[src/rtl/bist_pkg.sv]
// -----------------------------------------------------------------------------
// bist_pkg
// Shared definitions for the BIST stimulus/response controller:
//   - bist_state_e    : controller FSM states (IDLE, RUN, DONE)
//   - BIST_MISR_POLY_DEF / BIST_MISR_SEED_DEF : default MISR feedback and seed
//   - misr_next()     : one MISR step, width-generic up to 64 bits
// -----------------------------------------------------------------------------
package bist_pkg;

  typedef enum logic [1:0] {
    IDLE = 2'd0,
    RUN  = 2'd1,
    DONE = 2'd2
  } bist_state_e;

  // x^25 + x^3 + 1
  localparam logic [24:0] BIST_MISR_POLY_DEF = 25'h0000009;
  localparam logic [24:0] BIST_MISR_SEED_DEF = 25'h0000000;

  // One MISR step on a w-bit register carried in the low bits of 64-bit
  // vectors: shift left, fold the dropped MSB back through poly, xor in din.
  // The result is masked to w bits; a shift by 64 yields 0, so the mask
  // also covers w == 64.
  function automatic logic [63:0] misr_next(
    input logic [63:0] sig,
    input logic [63:0] poly,
    input logic [63:0] din,
    input logic [6:0]  w
  );
    logic [63:0] shifted;
    logic [63:0] fb;
    logic [63:0] mask;
    logic [6:0]  msb_idx;
    msb_idx = w - 7'd1;
    shifted = {sig[62:0], 1'b0};
    fb      = sig[msb_idx[5:0]] ? poly : 64'd0;
    mask    = (64'd1 << w) - 64'd1;
    return (shifted ^ fb ^ din) & mask;
  endfunction

endpackage

[src/rtl/bist_misr.sv]
// -----------------------------------------------------------------------------
// bist_misr
// Multiple-input signature register of width W.
// Ports:
//   clk  in  1  rising-edge clock
//   rst  in  1  synchronous active-high reset (loads SEED)
//   clr  in  1  synchronous reload of SEED (start of a run)
//   en   in  1  absorb din this edge
//   din  in  W  parallel data input (registered CUT response)
//   sig  out W  current signature
// clr has priority over en.
// -----------------------------------------------------------------------------
module bist_misr
  import bist_pkg::*;
#(
  parameter int             W    = 25,
  parameter logic [W-1:0]   POLY = BIST_MISR_POLY_DEF,
  parameter logic [W-1:0]   SEED = BIST_MISR_SEED_DEF
) (
  input  logic         clk,
  input  logic         rst,
  input  logic         clr,
  input  logic         en,
  input  logic [W-1:0] din,
  output logic [W-1:0] sig
);

  logic [W-1:0] sig_q;
  logic [W-1:0] sig_d;
  logic [63:0]  sig_w;
  logic [63:0]  poly_w;
  logic [63:0]  din_w;
  logic [63:0]  nxt_w;
  logic         unused_nxt_s;

  // Next-signature selection: reload, absorb, or hold.
  always_comb begin
    sig_w  = 64'd0;
    poly_w = 64'd0;
    din_w  = 64'd0;
    sig_w[W-1:0]  = sig_q;
    poly_w[W-1:0] = POLY;
    din_w[W-1:0]  = din;
    nxt_w = misr_next(sig_w, poly_w, din_w, 7'(W));
    if (clr) begin
      sig_d = SEED;
    end else if (en) begin
      sig_d = nxt_w[W-1:0];
    end else begin
      sig_d = sig_q;
    end
  end

  // Upper bits of the 64-bit step result are always zero.
  assign unused_nxt_s = ^nxt_w;

  // Signature register.
  always_ff @(posedge clk) begin
    if (rst) begin
      sig_q <= SEED;
    end else begin
      sig_q <= sig_d;
    end
  end

  assign sig = sig_q;

endmodule

[src/rtl/bist_stim_resp_ctrl.sv]
// -----------------------------------------------------------------------------
// bist_stim_resp_ctrl
// Exhaustive-pattern BIST controller for a combinational CUT. Issues every
// STIM_W-bit pattern, registers each response into resp_q and compacts it in
// a MISR (bist_misr). One run = PAT_CNT issue cycles + 1 drain cycle.
// Ports:
//   clk        in  1       rising-edge clock
//   rst        in  1       synchronous active-high reset
//   start      in  1       run request, honoured in IDLE and DONE only
//   stim       out STIM_W  registered pattern to CUT inputs
//   resp       in  RESP_W  CUT outputs (combinational from stim)
//   busy       out 1       high while running
//   done       out 1       high in DONE (level)
//   signature  out RESP_W  MISR contents
//   pass       out 1       signature == GOLDEN, valid while done
// Optional build macro: BIST_GOLDEN_CMP_EN compiles in the golden-signature
// comparator; without it pass is constant 0 and GOLDEN is unused.
// -----------------------------------------------------------------------------
module bist_stim_resp_ctrl
  import bist_pkg::*;
#(
  parameter int                STIM_W    = 5,
  parameter int                RESP_W    = 25,
  parameter logic [RESP_W-1:0] MISR_POLY = BIST_MISR_POLY_DEF,
  parameter logic [RESP_W-1:0] MISR_SEED = BIST_MISR_SEED_DEF,
  parameter logic [RESP_W-1:0] GOLDEN    = 25'h0000000
) (
  input  logic              clk,
  input  logic              rst,
  input  logic              start,
  output logic [STIM_W-1:0] stim,
  input  logic [RESP_W-1:0] resp,
  output logic              busy,
  output logic              done,
  output logic [RESP_W-1:0] signature,
  output logic              pass
);

  localparam logic [STIM_W-1:0] CNT_MAX = {STIM_W{1'b1}};
  localparam logic [STIM_W-1:0] CNT_ONE = {{(STIM_W-1){1'b0}}, 1'b1};

  bist_state_e       state_q, state_d;
  logic [STIM_W-1:0] cnt_q,   cnt_d;
  logic [STIM_W-1:0] stim_q,  stim_d;
  logic [RESP_W-1:0] resp_q,  resp_d;
  logic              drain_q, drain_d;
  logic              busy_q,  busy_d;
  logic              done_q,  done_d;
  logic              start_run_s;
  logic              misr_clr_s;
  logic              misr_en_s;

  assign start_run_s = start && ((state_q == IDLE) || (state_q == DONE));

  // FSM next state, pattern counter, response capture and MISR control.
  always_comb begin
    state_d    = state_q;
    cnt_d      = cnt_q;
    stim_d     = stim_q;
    resp_d     = resp_q;
    drain_d    = drain_q;
    misr_clr_s = 1'b0;
    misr_en_s  = 1'b0;
    case (state_q)
      IDLE, DONE: begin
        if (start_run_s) begin
          state_d    = RUN;
          cnt_d      = {STIM_W{1'b0}};
          stim_d     = {STIM_W{1'b0}};
          drain_d    = 1'b0;
          misr_clr_s = 1'b1;
        end else begin
          state_d = state_q;
        end
      end
      RUN: begin
        // resp_q is not meaningful until the first RUN edge has captured
        // pattern 0, so the MISR skips that edge (cnt_q == 0, no drain).
        misr_en_s = (cnt_q != {STIM_W{1'b0}}) || drain_q;
        if (drain_q) begin
          state_d = DONE;
          drain_d = 1'b0;
          stim_d  = {STIM_W{1'b0}};
        end else begin
          resp_d = resp;
          cnt_d  = cnt_q + CNT_ONE;
          // Wraps to 0 after the last pattern, which also returns stim to 0.
          stim_d = cnt_q + CNT_ONE;
          if (cnt_q == CNT_MAX) begin
            drain_d = 1'b1;
          end else begin
            drain_d = 1'b0;
          end
        end
      end
      default: begin
        state_d = IDLE;
      end
    endcase
    busy_d = (state_d == RUN);
    done_d = (state_d == DONE);
  end

  // Controller state and output registers.
  always_ff @(posedge clk) begin
    if (rst) begin
      state_q <= IDLE;
      cnt_q   <= {STIM_W{1'b0}};
      stim_q  <= {STIM_W{1'b0}};
      resp_q  <= {RESP_W{1'b0}};
      drain_q <= 1'b0;
      busy_q  <= 1'b0;
      done_q  <= 1'b0;
    end else begin
      state_q <= state_d;
      cnt_q   <= cnt_d;
      stim_q  <= stim_d;
      resp_q  <= resp_d;
      drain_q <= drain_d;
      busy_q  <= busy_d;
      done_q  <= done_d;
    end
  end

  bist_misr #(
    .W    (RESP_W),
    .POLY (MISR_POLY),
    .SEED (MISR_SEED)
  ) u_misr (
    .clk (clk),
    .rst (rst),
    .clr (misr_clr_s),
    .en  (misr_en_s),
    .din (resp_q),
    .sig (signature)
  );

`ifdef BIST_GOLDEN_CMP_EN
  logic        pass_q, pass_d;
  logic [63:0] sig_w, poly_w, din_w, gold_w, nxt_w;

  // Golden compare against the signature the MISR takes at the DONE-entry
  // edge, so pass is valid in the same cycle as done.
  always_comb begin
    sig_w  = 64'd0;
    poly_w = 64'd0;
    din_w  = 64'd0;
    gold_w = 64'd0;
    sig_w[RESP_W-1:0]  = signature;
    poly_w[RESP_W-1:0] = MISR_POLY;
    din_w[RESP_W-1:0]  = resp_q;
    gold_w[RESP_W-1:0] = GOLDEN;
    nxt_w = misr_next(sig_w, poly_w, din_w, 7'(RESP_W));
    if (start_run_s) begin
      pass_d = 1'b0;
    end else if ((state_q == RUN) && drain_q) begin
      pass_d = (nxt_w == gold_w);
    end else begin
      pass_d = pass_q;
    end
  end

  // Pass flag register.
  always_ff @(posedge clk) begin
    if (rst) begin
      pass_q <= 1'b0;
    end else begin
      pass_q <= pass_d;
    end
  end

  assign pass = pass_q;
`else
  logic unused_golden_s;
  assign unused_golden_s = ^GOLDEN;
  assign pass = 1'b0;
`endif

  assign stim = stim_q;
  assign busy = busy_q;
  assign done = done_q;

endmodule
[config.mk]
export PLATFORM = ihp-sg13g2
export DESIGN_NAME = bist_stim_resp_ctrl
export DESIGN_NICKNAME = d
export VERILOG_FILES = /design/src/rtl/bist_pkg.sv /design/src/rtl/bist_misr.sv /design/src/rtl/bist_stim_resp_ctrl.sv
export SDC_FILE = /design/constraint.sdc
export NUM_CORES = 1
export LEC_CHECK = 0
export ABC_AREA = 1
export BUFFER_PORTS_ARGS = -buffer_cell sg13g2_buf_2
export CAP_MARGIN = 20
export CORE_MARGIN = 24
export CORE_UTILIZATION = 50
export DETAILED_ROUTE_END_ITERATION = 7
export GPL_ROUTABILITY_DRIVEN = 0
export GPL_TIMING_DRIVEN = 0
export PLACE_DENSITY = 0.78
export SYNTH_ARGS = -nofsm -noshare
export SYNTH_HDL_FRONTEND = slang
export SYNTH_SLANG_ARGS = --single-unit
[constraint.sdc]
create_clock -name clk -period 0.9 [get_ports clk]
set_clock_uncertainty 0.2 [all_clocks]
set_input_delay 0.045 -clock clk [delete_from_list [all_inputs] [get_ports clk]]
set_output_delay 0.045 -clock clk [all_outputs]
set_load 0.03 [all_outputs]
==> flow_summary.ini, run 1 <==
[outcome]
run_status = finished, violations left
failed_checks = negative hold slack, max-fanout violations, negative setup slack

[yosys]
ys_top_cells_by_area = dfrbpq_1 56%, nor2_1 7.2%, a21oi_1 6.4%, xor2_1 6.3%, nor3_2 5.9%
synth_ff_type = dfrbpq_1
synth_top_area_share_pct = 55.7
yosysWarningCount = 1
synth.most_common_cell = dfrbpq_1
avgSynthCellArea_um2 = 17.3
syn_inst = 320
synth_top_area_cell = dfrbpq_1
synthTopCellsByCount = 63 x dfrbpq_1, 55 x nor2_1, 39 x a21oi_1, 30 x inv_1, 25 x o21ai_1
synth-seq-cells = 63
ys_types = 24
synth_area_um2 = 5540
synth_seq_area_share_pct = 55.7

[global_routing]
grt_pass1_wl_mm = 21.3
grt_use_total_pct = 8.35
grt_overflow = 0
grt_pass1_vias = 2941
grt_antenna_before_repair = 0
grt_max_degree = 17

[detailed_routing]
wl_per_cell_um = 30.5
dr_wl_metal4_mm = 1.78
top_layer = Metal4
finalWirelength_mm = 17.6
ant_nets = 0
wl_metal2_mm = 9.04
dr.first_iter.drc_count = 318
route.detailed.drc = 0
vias_per_cell = 5.69
first_pass_iters = 4
routed-wl-metal3_mm = 6.82
vias = 3286

[sta]
fin_crit_ns = 1.24
layout_setup_ws_ns = -0.340
slew_viol_final = 0
slew_headroom_pct = 91.7
fmax_mhz = 806
setup_violations = 65
finalHoldViolCount = 10
rsz0062_at_grt = yes
worst_slew_pin_slew_ns = 0.208
post-route-period-util_pct = 138
fin_hold_ws_ns = -0.326
fanout_violations = 1
tns_ns = -18.68

[setup_path]
r2r_cells = 9
cp_max_fo = 7
crit_type = flip-flop to flip-flop
start_kind = flip-flop
r2r_setup_slack_ns = -0.34
end_kind = flip-flop
arrival_ns = 1.25
required_ns = 0.91
r2r-end = resp_q[23]
r2r-start = state_q[0]

[placed_design]
hpwl_mm = 7.96
pre_cts_ws_ns = -0.461
numPortBuffers = 59

[pwr]
pwr-share-comb_pct = 13.7
power_frac_clock_pct = 32.5
internal_power_uw = 6030
sequentialPowerShare_pct = 53.8
p_sw_share_pct = 19.9
power_density_nw_per_um2 = 779
ir_worst_vdd_v = 0.0149
leakage_uw = 0.201
power.switching_uw = 1500

[clock_tree]
cts.htree.levels = 4
clkTransAtPathRegs_ns = 0.03
cts_tree = built
cts_root_buf = buf_4
clockBufferDepth = 2
cts_inserted_buffers = 17
worstSkewPairLatency_ns = 0.34
cts.sink_count = 63

[hold_path]
whs_path_depth = 2
holdCritPathClass = input pin to flip-flop
hold_start = rst
whs_endpoint = stim[0]

[die]
die_w_um = 153
design.core.area_um2 = 10700
dieArea_um2 = 23500
ioPinCount = 61
start_util_pct = 51.7
nWellTaps = 0
fp-row-count = 27
die_h_um = 153

[layout]
ff_latch_area_um2 = 3150
multi_input_area_um2 = 2310
nFillCells = 247
final_nets = 593
drive_above_1_share_pct = 46.7
diodes = 0
syn2layout_area_growth_pct = 74.3

[flow_run]
maxCapViolCount = 0
## repair_timing
action | CTS | global route
hold buffers | 28 | 1
pin swaps | 24 | 20
setup endpoints to repair | 89 | 95
endpoints found under the hold margin | 47 | 18
setup buffers | 22 | 45
resized for setup | 192 | 51
## layout make-up
type | count | share of cell area [%]
Timing Repair Buffer | 164 | 27.3
Tie cell | 64 | 4.81
Multi-Input combinational cell | 203 | 23.9
Inverter | 36 | 2.46
Clock inverter | 1 | 0.0563
Sequential cell | 63 | 32.6
Clock buffer | 31 | 5.11
Buffer | 16 | 3.76
## how the worst max path moves through the flow
stage | from | endpoint | slack, ns | depth (start not counted)
global placement | drain_q | u_misr.sig[13] | -0.33 | 6
global route | state_q[0] | resp_q[4] | -0.42 | 9
CTS | state_q[0] | resp_q[6] | -0.26 | 9
detailed placement | drain_q | u_misr.sig[13] | -0.46 | 7
floorplan | state_q[0] | resp_q[10] | -0.18 | 8
finish | state_q[0] | resp_q[23] | -0.34 | 9
## power by group through the flow
stage               clock [uW]  sequential (uW)  combinational [uW]
global placement             0             4050                 480
global route              2610             4060                1090
floorplan                    0             4080                 323
detailed placement           0             4060                 508
CTS                       2390             4040                 817
finish                    2450             4050                1030
## metrics by stage
stage / instance area, um^2 / util [%] / hold WS [ns] / cells / total power [uW]
after floorplan: 6020 / - / -0.102 / 382 / 4400
after global placement: 6560 / 61.1 / -0.00177 / 441 / 4530
after detailed placement: 6660 / 62.1 / 0.00102 / 455 / 4570
after CTS: 8910 / 83.0 / -0.348 / 536 / 7240
after global routing: 9660 / 90.1 / -0.352 / 578 / 7760
final: 9660 / 90.1 / -0.326 / 578 / 7530
## sequential cells by signal, indices dropped and copies added (netlist names)
signal and flops:
resp_q 25, u_misr.sig 25, cnt_q 5, stim 5, state_q 2, drain_q 1
## per-layer routing
layer   GRT usage, %  vias up
Metal5             0        -
Metal4         0.615        0
Metal3          11.2      229
Metal2          23.0     1534
Metal1             -     1523
## logic make-up after synthesis
kind of cell / after synthesis / share of synthesized area [%]
AO/OA/AOI/OAI: 64 / 10.5
XOR/XNOR: 26 / 6.81
buffers and inverters: 52 / 7.79
flip-flops: 63 / 55.7
other: 2 / 0.262
AND/OR/NAND/NOR: 113 / 19.0
## worst max-delay path, cell delays in order (launching register included)
cell and delay, ns:
dfrbpq_2 0.20, inv_4 0.03, nor2_2 0.10, inv_2 0.07, nor2_2 0.07, buf_8 0.11
buf_16 0.08, buf_16 0.07, o21ai_1 0.08, a21oi_1 0.10
## placed cells by master (no fill, tap or decap), drive strengths merged
| master | instances |
|---|---|
| xnor2 | 2 |
| nand3b | 1 |
| dfrbpq | 63 |
| nand2 | 20 |
| a21oi | 39 |
| nor2b | 1 |
| nand4 | 1 |
| buf | 182 |
| nand2b | 1 |
| tiehi | 63 |
| tielo | 1 |
| inv | 37 |
| dlygate4sd3 | 29 |
| o21ai | 25 |
| nand3 | 5 |
| nor3 | 26 |
| xor2 | 24 |
| nor2 | 58 |
Note: power is estimated with default switching activity, not from simulation.
==> run 2, diff against run 1 <==
--- a/config.mk
+++ b/config.mk
@@ -11,3 +11,3 @@
 export CORE_MARGIN = 24
-export CORE_UTILIZATION = 50
+export CORE_UTILIZATION = 60
 export DETAILED_ROUTE_END_ITERATION = 7
@@ -15,3 +15,3 @@
 export GPL_TIMING_DRIVEN = 0
-export PLACE_DENSITY = 0.78
+export PLACE_DENSITY = 0.87
 export SYNTH_ARGS = -nofsm -noshare
==> constraint.sdc (replaced) <==
create_clock -name clk -period 1.6 [get_ports clk]
set_clock_uncertainty 0.2 [all_clocks]
set_input_delay 0.08 -clock clk [delete_from_list [all_inputs] [get_ports clk]]
set_output_delay 0.08 -clock clk [all_outputs]
set_load 0.01 [all_outputs]
==> run 2 against run 1 <==
  * Sequential share of layout area grew 8.7 points
  * Total power decreased by 50%
  * Critical path depth fell by 1
  * Critical path type unchanged
  * Utilization fell by 4.3 points
  * Final area is 23% lower
  * Global-route usage shrank 0.36 points
  * Non-clock buffer count shrank 64
  * Setup slack better by 0.49 ns
  * Wire length fell by 34%
  * The flow finishes with violations (max-fanout violations)
  * Highest routed layer unchanged
  * Clock power down 52%
  * Register-to-register slack better by 0.49 ns
  * Cell count decreased by 13%
==> flow_summary.ini, run 2 (synthesized netlist as in run 1, its figures left out) <==
[outcome]
run_status = finished, violations left
failed_checks = max-fanout violations

[sta]
slew_headroom_pct = 88.5
worst_slew_pin_slew_ns = 0.289
layout_setup_ws_ns = 0.152
post-route-period-util_pct = 90.5
fmax_mhz = 691
fanout_violations = 1
fin_crit_ns = 1.45
tns_ns = 0
finalHoldViolCount = 0
rsz0062_at_grt = no
setup_violations = 0
slew_viol_final = 0

[detailed_routing]
routed-wl-metal3_mm = 4.40
first_pass_iters = 4
vias = 2639
wl_per_cell_um = 23.4
finalWirelength_mm = 11.7
dr.first_iter.drc_count = 256
dr_wl_metal4_um = 632
wl_metal2_mm = 6.65
ant_nets = 0
vias_per_cell = 5.28
top_layer = Metal4
route.detailed.drc = 0

[die]
die_h_um = 144
fp-row-count = 24
design.core.area_um2 = 8710
nWellTaps = 0
dieArea_um2 = 20800
die_w_um = 144
start_util_pct = 63.6
ioPinCount = 61

[setup_path]
crit_chain = inv_2 -> nor2_2 -> nand2_2 -> inv_4 -> buf_8 -> buf_1 -> nor2_1 -> nor3_2
end_kind = flip-flop
cp_max_fo = 8
crit_path_max_incr_delay_ns = 0.19
r2r_setup_slack_ns = 0.15
crit_family = simple AND/OR/NAND/NOR gates
crit_type = flip-flop to flip-flop
crit_buf_inv = 4
required_ns = 1.59
arrival_ns = 1.44
start_kind = flip-flop
critPathSlowestCell = dfrbpq_1

[clock_tree]
cts_inserted_buffers = 17
worstSkewPairLatency_ns = 0.34
cts_tree = built
cts_setup_buffers = 0
cts_root_buf = buf_4
clockBufferDepth = 2
cts.sink_count = 63
clkTransAtPathRegs_ns = 0.03
cts.htree.levels = 4

[global_routing]
grt_overflow = 0
grt_pass1_wl_mm = 18.6
grt_pass1_vias = 2703
grt_max_degree = 17
grt_use_total_pct = 7.98
grt_antenna_before_repair = 0

[pwr]
leakage_uw = 0.137
sequentialPowerShare_pct = 60.0
p_sw_share_pct = 16.9
internal_power_uw = 3130
ir_worst_vdd_v = 0.00332
power_frac_clock_pct = 31.4
power.switching_uw = 638
power_density_nw_per_um2 = 505
pwr-share-comb_pct = 8.5

[placed_design]
pre_cts_ws_ns = 0.221
hpwl_mm = 8.27
dp.cells = 455
numPortBuffers = 59

[layout]
final_nets = 529
nFillCells = 301
final_cell_mix = 63 x buf_2, 63 x dfrbpq_1, 63 x tiehi
drive_above_1_share_pct = 23.4
syn2layout_area_growth_pct = 34.7
instances_no_fill = 500
multi_input_area_um2 = 2010
ff_latch_area_um2 = 3090
diodes = 0

[hold_path]
holdCritPathClass = input pin to flip-flop

[flow_run]
maxCapViolCount = 0
[run 2: cell count changes in the layout (fill, tap and decap cells not counted), sizes merged]
cell,before,now
dlygate4sd3,29,27
buf,182,106
[run 2: final cells by class]
cell class                      instances  share of cell area (%)
Sequential cell                        63                    41.3
Multi-Input combinational cell        203                    26.9
Clock buffer                           17                    5.25
Inverter                               36                    2.82
Clock inverter                          1                  0.0729
Timing Repair Buffer                  100                    14.4
Buffer                                 16                    2.96
Tie cell                               64                    6.22
[run 2: through the flow]
step	util [%]	power, uW	hold WS [ns]	instance area (um^2)
final	85.8	3770	0.0767	7470
after global routing	85.8	3890	0.0596	7470
after CTS	85.8	3770	0.0456	7470
after detailed placement	76.1	2550	0.0362	6630
after global placement	75.0	2530	0.0331	6530
after floorplan	-	2460	-0.0673	5990
[run 2: timing repair]
item                      4_1_cts  5_1_grt
hold buffers                   27        0
hold endpoints to repair       47        0
gates resized for setup         0        0
[run 2: per-layer routing]
metal,vias up,track usage [%]
Metal1,1374,-
Metal2,1182,21.6
Metal3,83,10.8
Metal4,0,0.900
Metal5,-,0
[run 2: path summary, 6_finish.rpt]
kind	start	endpoint	cells past startpoint
max	state_q[0]	u_misr.sig[0]	8
min	rst	drain_q	3
max reg2reg	state_q[0]	u_misr.sig[0]	8
min reg2reg	stim[0]	stim[0]	2
[run 2: power by group through the flow]
stage	combinational (uW)	clock (uW)	sequential [uW]
floorplan	178	0	2280
global placement	250	0	2280
detailed placement	269	0	2280
CTS	312	1200	2260
global route	355	1270	2270
finish	321	1180	2260
[run 2: worst reg2reg max path, stage delays in order (launching register included)]
cell and delay [ns]:
dfrbpq_1 0.19, inv_2 0.06, nor2_2 0.12, nand2_2 0.19, inv_4 0.09, buf_8 0.09, buf_1 0.17, nor2_1 0.09
nor3_2 0.11
==> run 3, diff against run 2 <==
Settings changed: BUFFER_PORTS_ARGS -buffer_cell sg13g2_buf_2 to -buffer_cell sg13g2_buf_4, CORE_UTILIZATION 60 to 59, PLACE_DENSITY 0.87 to 0.86, SYNTH_HIERARCHICAL from default to 1.
==> run 3 against run 2 <==
  * The run still ends with max-fanout violations unresolved
  * Critical endpoint is now u_misr/sig[13]
  * Critical path depth increased by 2
  * Highest routed layer is now Metal5
  * Wire length increased by 4.7%
  * First-iteration DRC count decreased by 0.39%
  * Worst hold slack improved by 0.0088 ns
  * Total power increased by 1.4%
  * Die area increased by 0.31%
==> flow_summary.ini, run 3 <==
[outcome]
run_status = finished, violations left
failed_checks = max-fanout violations

[sta]
fin_crit_ns = 1.50
fmax_mhz = 665
worst_slew_pin_slew_ns = 0.264
setup_violations = 0
rsz0062_at_grt = no
fin_hold_ws_ns = 0.0856
slew_viol_final = 0
post-route-period-util_pct = 94.0
finalHoldViolCount = 0
tns_ns = 0
slew_headroom_pct = 89.5
fanout_violations = 1

[die]
fp-row-count = 24
die_h_um = 144
start_util_pct = 62.9
nWellTaps = 0
dieArea_um2 = 20800
ioPinCount = 61
die_w_um = 144
design.core.area_um2 = 8710

[setup_path]
start_kind = flip-flop
r2r_cells = 10
crit_path_max_incr_delay_ns = 0.22
crit_chain = inv_4 -> nor2_2 -> inv_4 -> a21oi_2 -> buf_8 -> buf_16 -> buf_2 -> buf_2 -> buf_2 -> a21oi_1
cp.depth = 10
critPathSlowestCell = dfrbpq_1
arrival_ns = 1.50
end_kind = flip-flop
crit_type = flip-flop to flip-flop
required_ns = 1.60
crit_buf_inv = 7
cp_max_fo = 8
crit_family = buffers and inverters
cp_common_cell = buf_2

[yosys]
syn_inst = 302
avgSynthCellArea_um2 = 18.1
ys_top_cells_by_area = dfrbpq_1 56%, a21oi_1 10%, o21ai_1 8.1%, xnor2_1 6.6%, buf_8 3.9%
synth-seq-cells = 63
ys_types = 24
synth_top_area_share_pct = 56.4
synth_top_area_cell = dfrbpq_1
synth_area_um2 = 5480
yosysWarningCount = 4
synthTopCellsByCount = 63 x a21oi_1, 63 x dfrbpq_1, 49 x o21ai_1, 33 x inv_1, 25 x xnor2_1
synth_seq_area_share_pct = 56.4
synth_ff_type = dfrbpq_1

[pwr]
leakage_uw = 0.140
pwr-share-comb_pct = 9.4
internal_power_uw = 3170
ir_worst_vdd_v = 0.00582
p_sw_share_pct = 17.1
power_density_nw_per_um2 = 494
sequentialPowerShare_pct = 59.3
power.switching_uw = 652
power_frac_clock_pct = 31.3

[global_routing]
grt_pass1_wl_mm = 19.1
grt_antenna_before_repair = 0
grt_pass1_vias = 2661
grt_overflow = 0
grt_use_total_pct = 8.20
grt_max_degree = 17

[detailed_routing]
vias_per_cell = 5.58
dr.first_iter.drc_count = 255
wl_per_cell_um = 25.4
finalWirelength_mm = 12.2
vias = 2691
ant_nets = 0
first_pass_iters = 4
route.detailed.drc = 0

[clock_tree]
cts.htree.levels = 4
clkTransAtPathRegs_ns = 0.03
worstSkewPairLatency_ns = 0.33
cts_root_buf = buf_4
cts_tree = built
cts.sink_count = 63
cts_setup_buffers = 0
clockBufferDepth = 2
cts_inserted_buffers = 17

[hold_path]
holdCritPathClass = input pin to flip-flop
whs_path_depth = 3

[placed_design]
hpwl_mm = 8.35
dp.cells = 437
numPortBuffers = 59

[layout]
syn2layout_area_growth_pct = 41.2
final_nets = 511
diodes = 0
ff_latch_area_um2 = 3090
instances_no_fill = 482
final_cell_mix = 63 x dfrbpq_1, 63 x tiehi, 62 x a21oi_1
drive_above_1_share_pct = 21.4
nFillCells = 251
multi_input_area_um2 = 1760

[flow_run]
maxCapViolCount = 0
==> run 3: cell types whose count changed in the layout (fill, tap and decap cells not counted), sizes merged, moves of 3 or more <==
cell,before,now
buf,106,109
nor2,58,10
xnor2,2,25
nor2b,1,4
xor2,24,1
o21ai,25,49
nor3,26,1
a21oi,39,63
==> run 3: worst paths after layout <==
path	start	end	slack, ns
setup / recovery	busy	u_misr/sig[13]	0.1
hold / removal	rst	cnt_q[3]	0.09
setup reg to reg	busy	u_misr/sig[13]	0.1
hold reg to reg	stim[1]	stim[1]	0.11
==> run 3: kinds of logic after synthesis <==
family / Yosys count / share of synthesized area (%)
buffers and inverters: 55 / 11.2
xor gates and xnor gates: 26 / 6.89
DFF: 63 / 56.4
AOI/OAI and AO/OA: 112 / 18.6
and+or+nand+nor: 43 / 6.56
other: 3 / 0.398
==> run 3: through the flow <==
step | setup slack [ns] | area (um^2) | util, % | total power (uW)
after floorplan | 0.415 | 5920 | - | 2460
after global placement | 0.305 | 6770 | 77.8 | 2560
after detailed placement | -0.0927 | 6880 | 79.0 | 2580
after CTS | 0.0444 | 7730 | 88.7 | 3810
after global routing | 0.00224 | 7730 | 88.8 | 3950
final | 0.0953 | 7730 | 88.8 | 3820
==> run 3: power by group through the flow <==
stage	Clock (uW)	Sequential (uW)	Combinational, uW
floorplan	0	2280	185
global placement	0	2280	280
detailed placement	0	2280	301
CTS	1200	2260	345
global route	1290	2270	389
finish	1200	2270	358
==> run 3: layout make-up <==
class,instances,share of cell area [%]
Clock inverter,1,0.0704
Buffer,18,5.16
Multi-Input combinational cell,181,22.7
Tie cell,64,6.01
Timing Repair Buffer,101,18.2
Inverter,37,2.79
Clock buffer,17,5.07
Sequential cell,63,39.9
==> run 3: tightest hold or removal path, stage by stage <==
cell	delay (ns)
dlygate4sd3_1	0.35
buf_4	0.11
a21oi_1	0.03
==> run 3: repair_timing <==
action / CTS / global route
hold buffers: 27 / 0
endpoints found under the hold margin: 45 / 0
gates resized for setup: 2 / 1
setup endpoints to repair: 8 / 8
==> run 3: metal layers <==
| layer | part of all wire, % | wire length [um] | track usage (%) | vias up |
|---|---|---|---|---|
| Metal1 | - | - | - | 1348 |
| Metal5 | 0.082 | 10 | 0 | - |
| Metal3 | 38 | 4620 | 11.2 | 116 |
| Metal2 | 57 | 6940 | 22.9 | 1223 |
| Metal4 | 5.5 | 669 | 0.0857 | 4 |
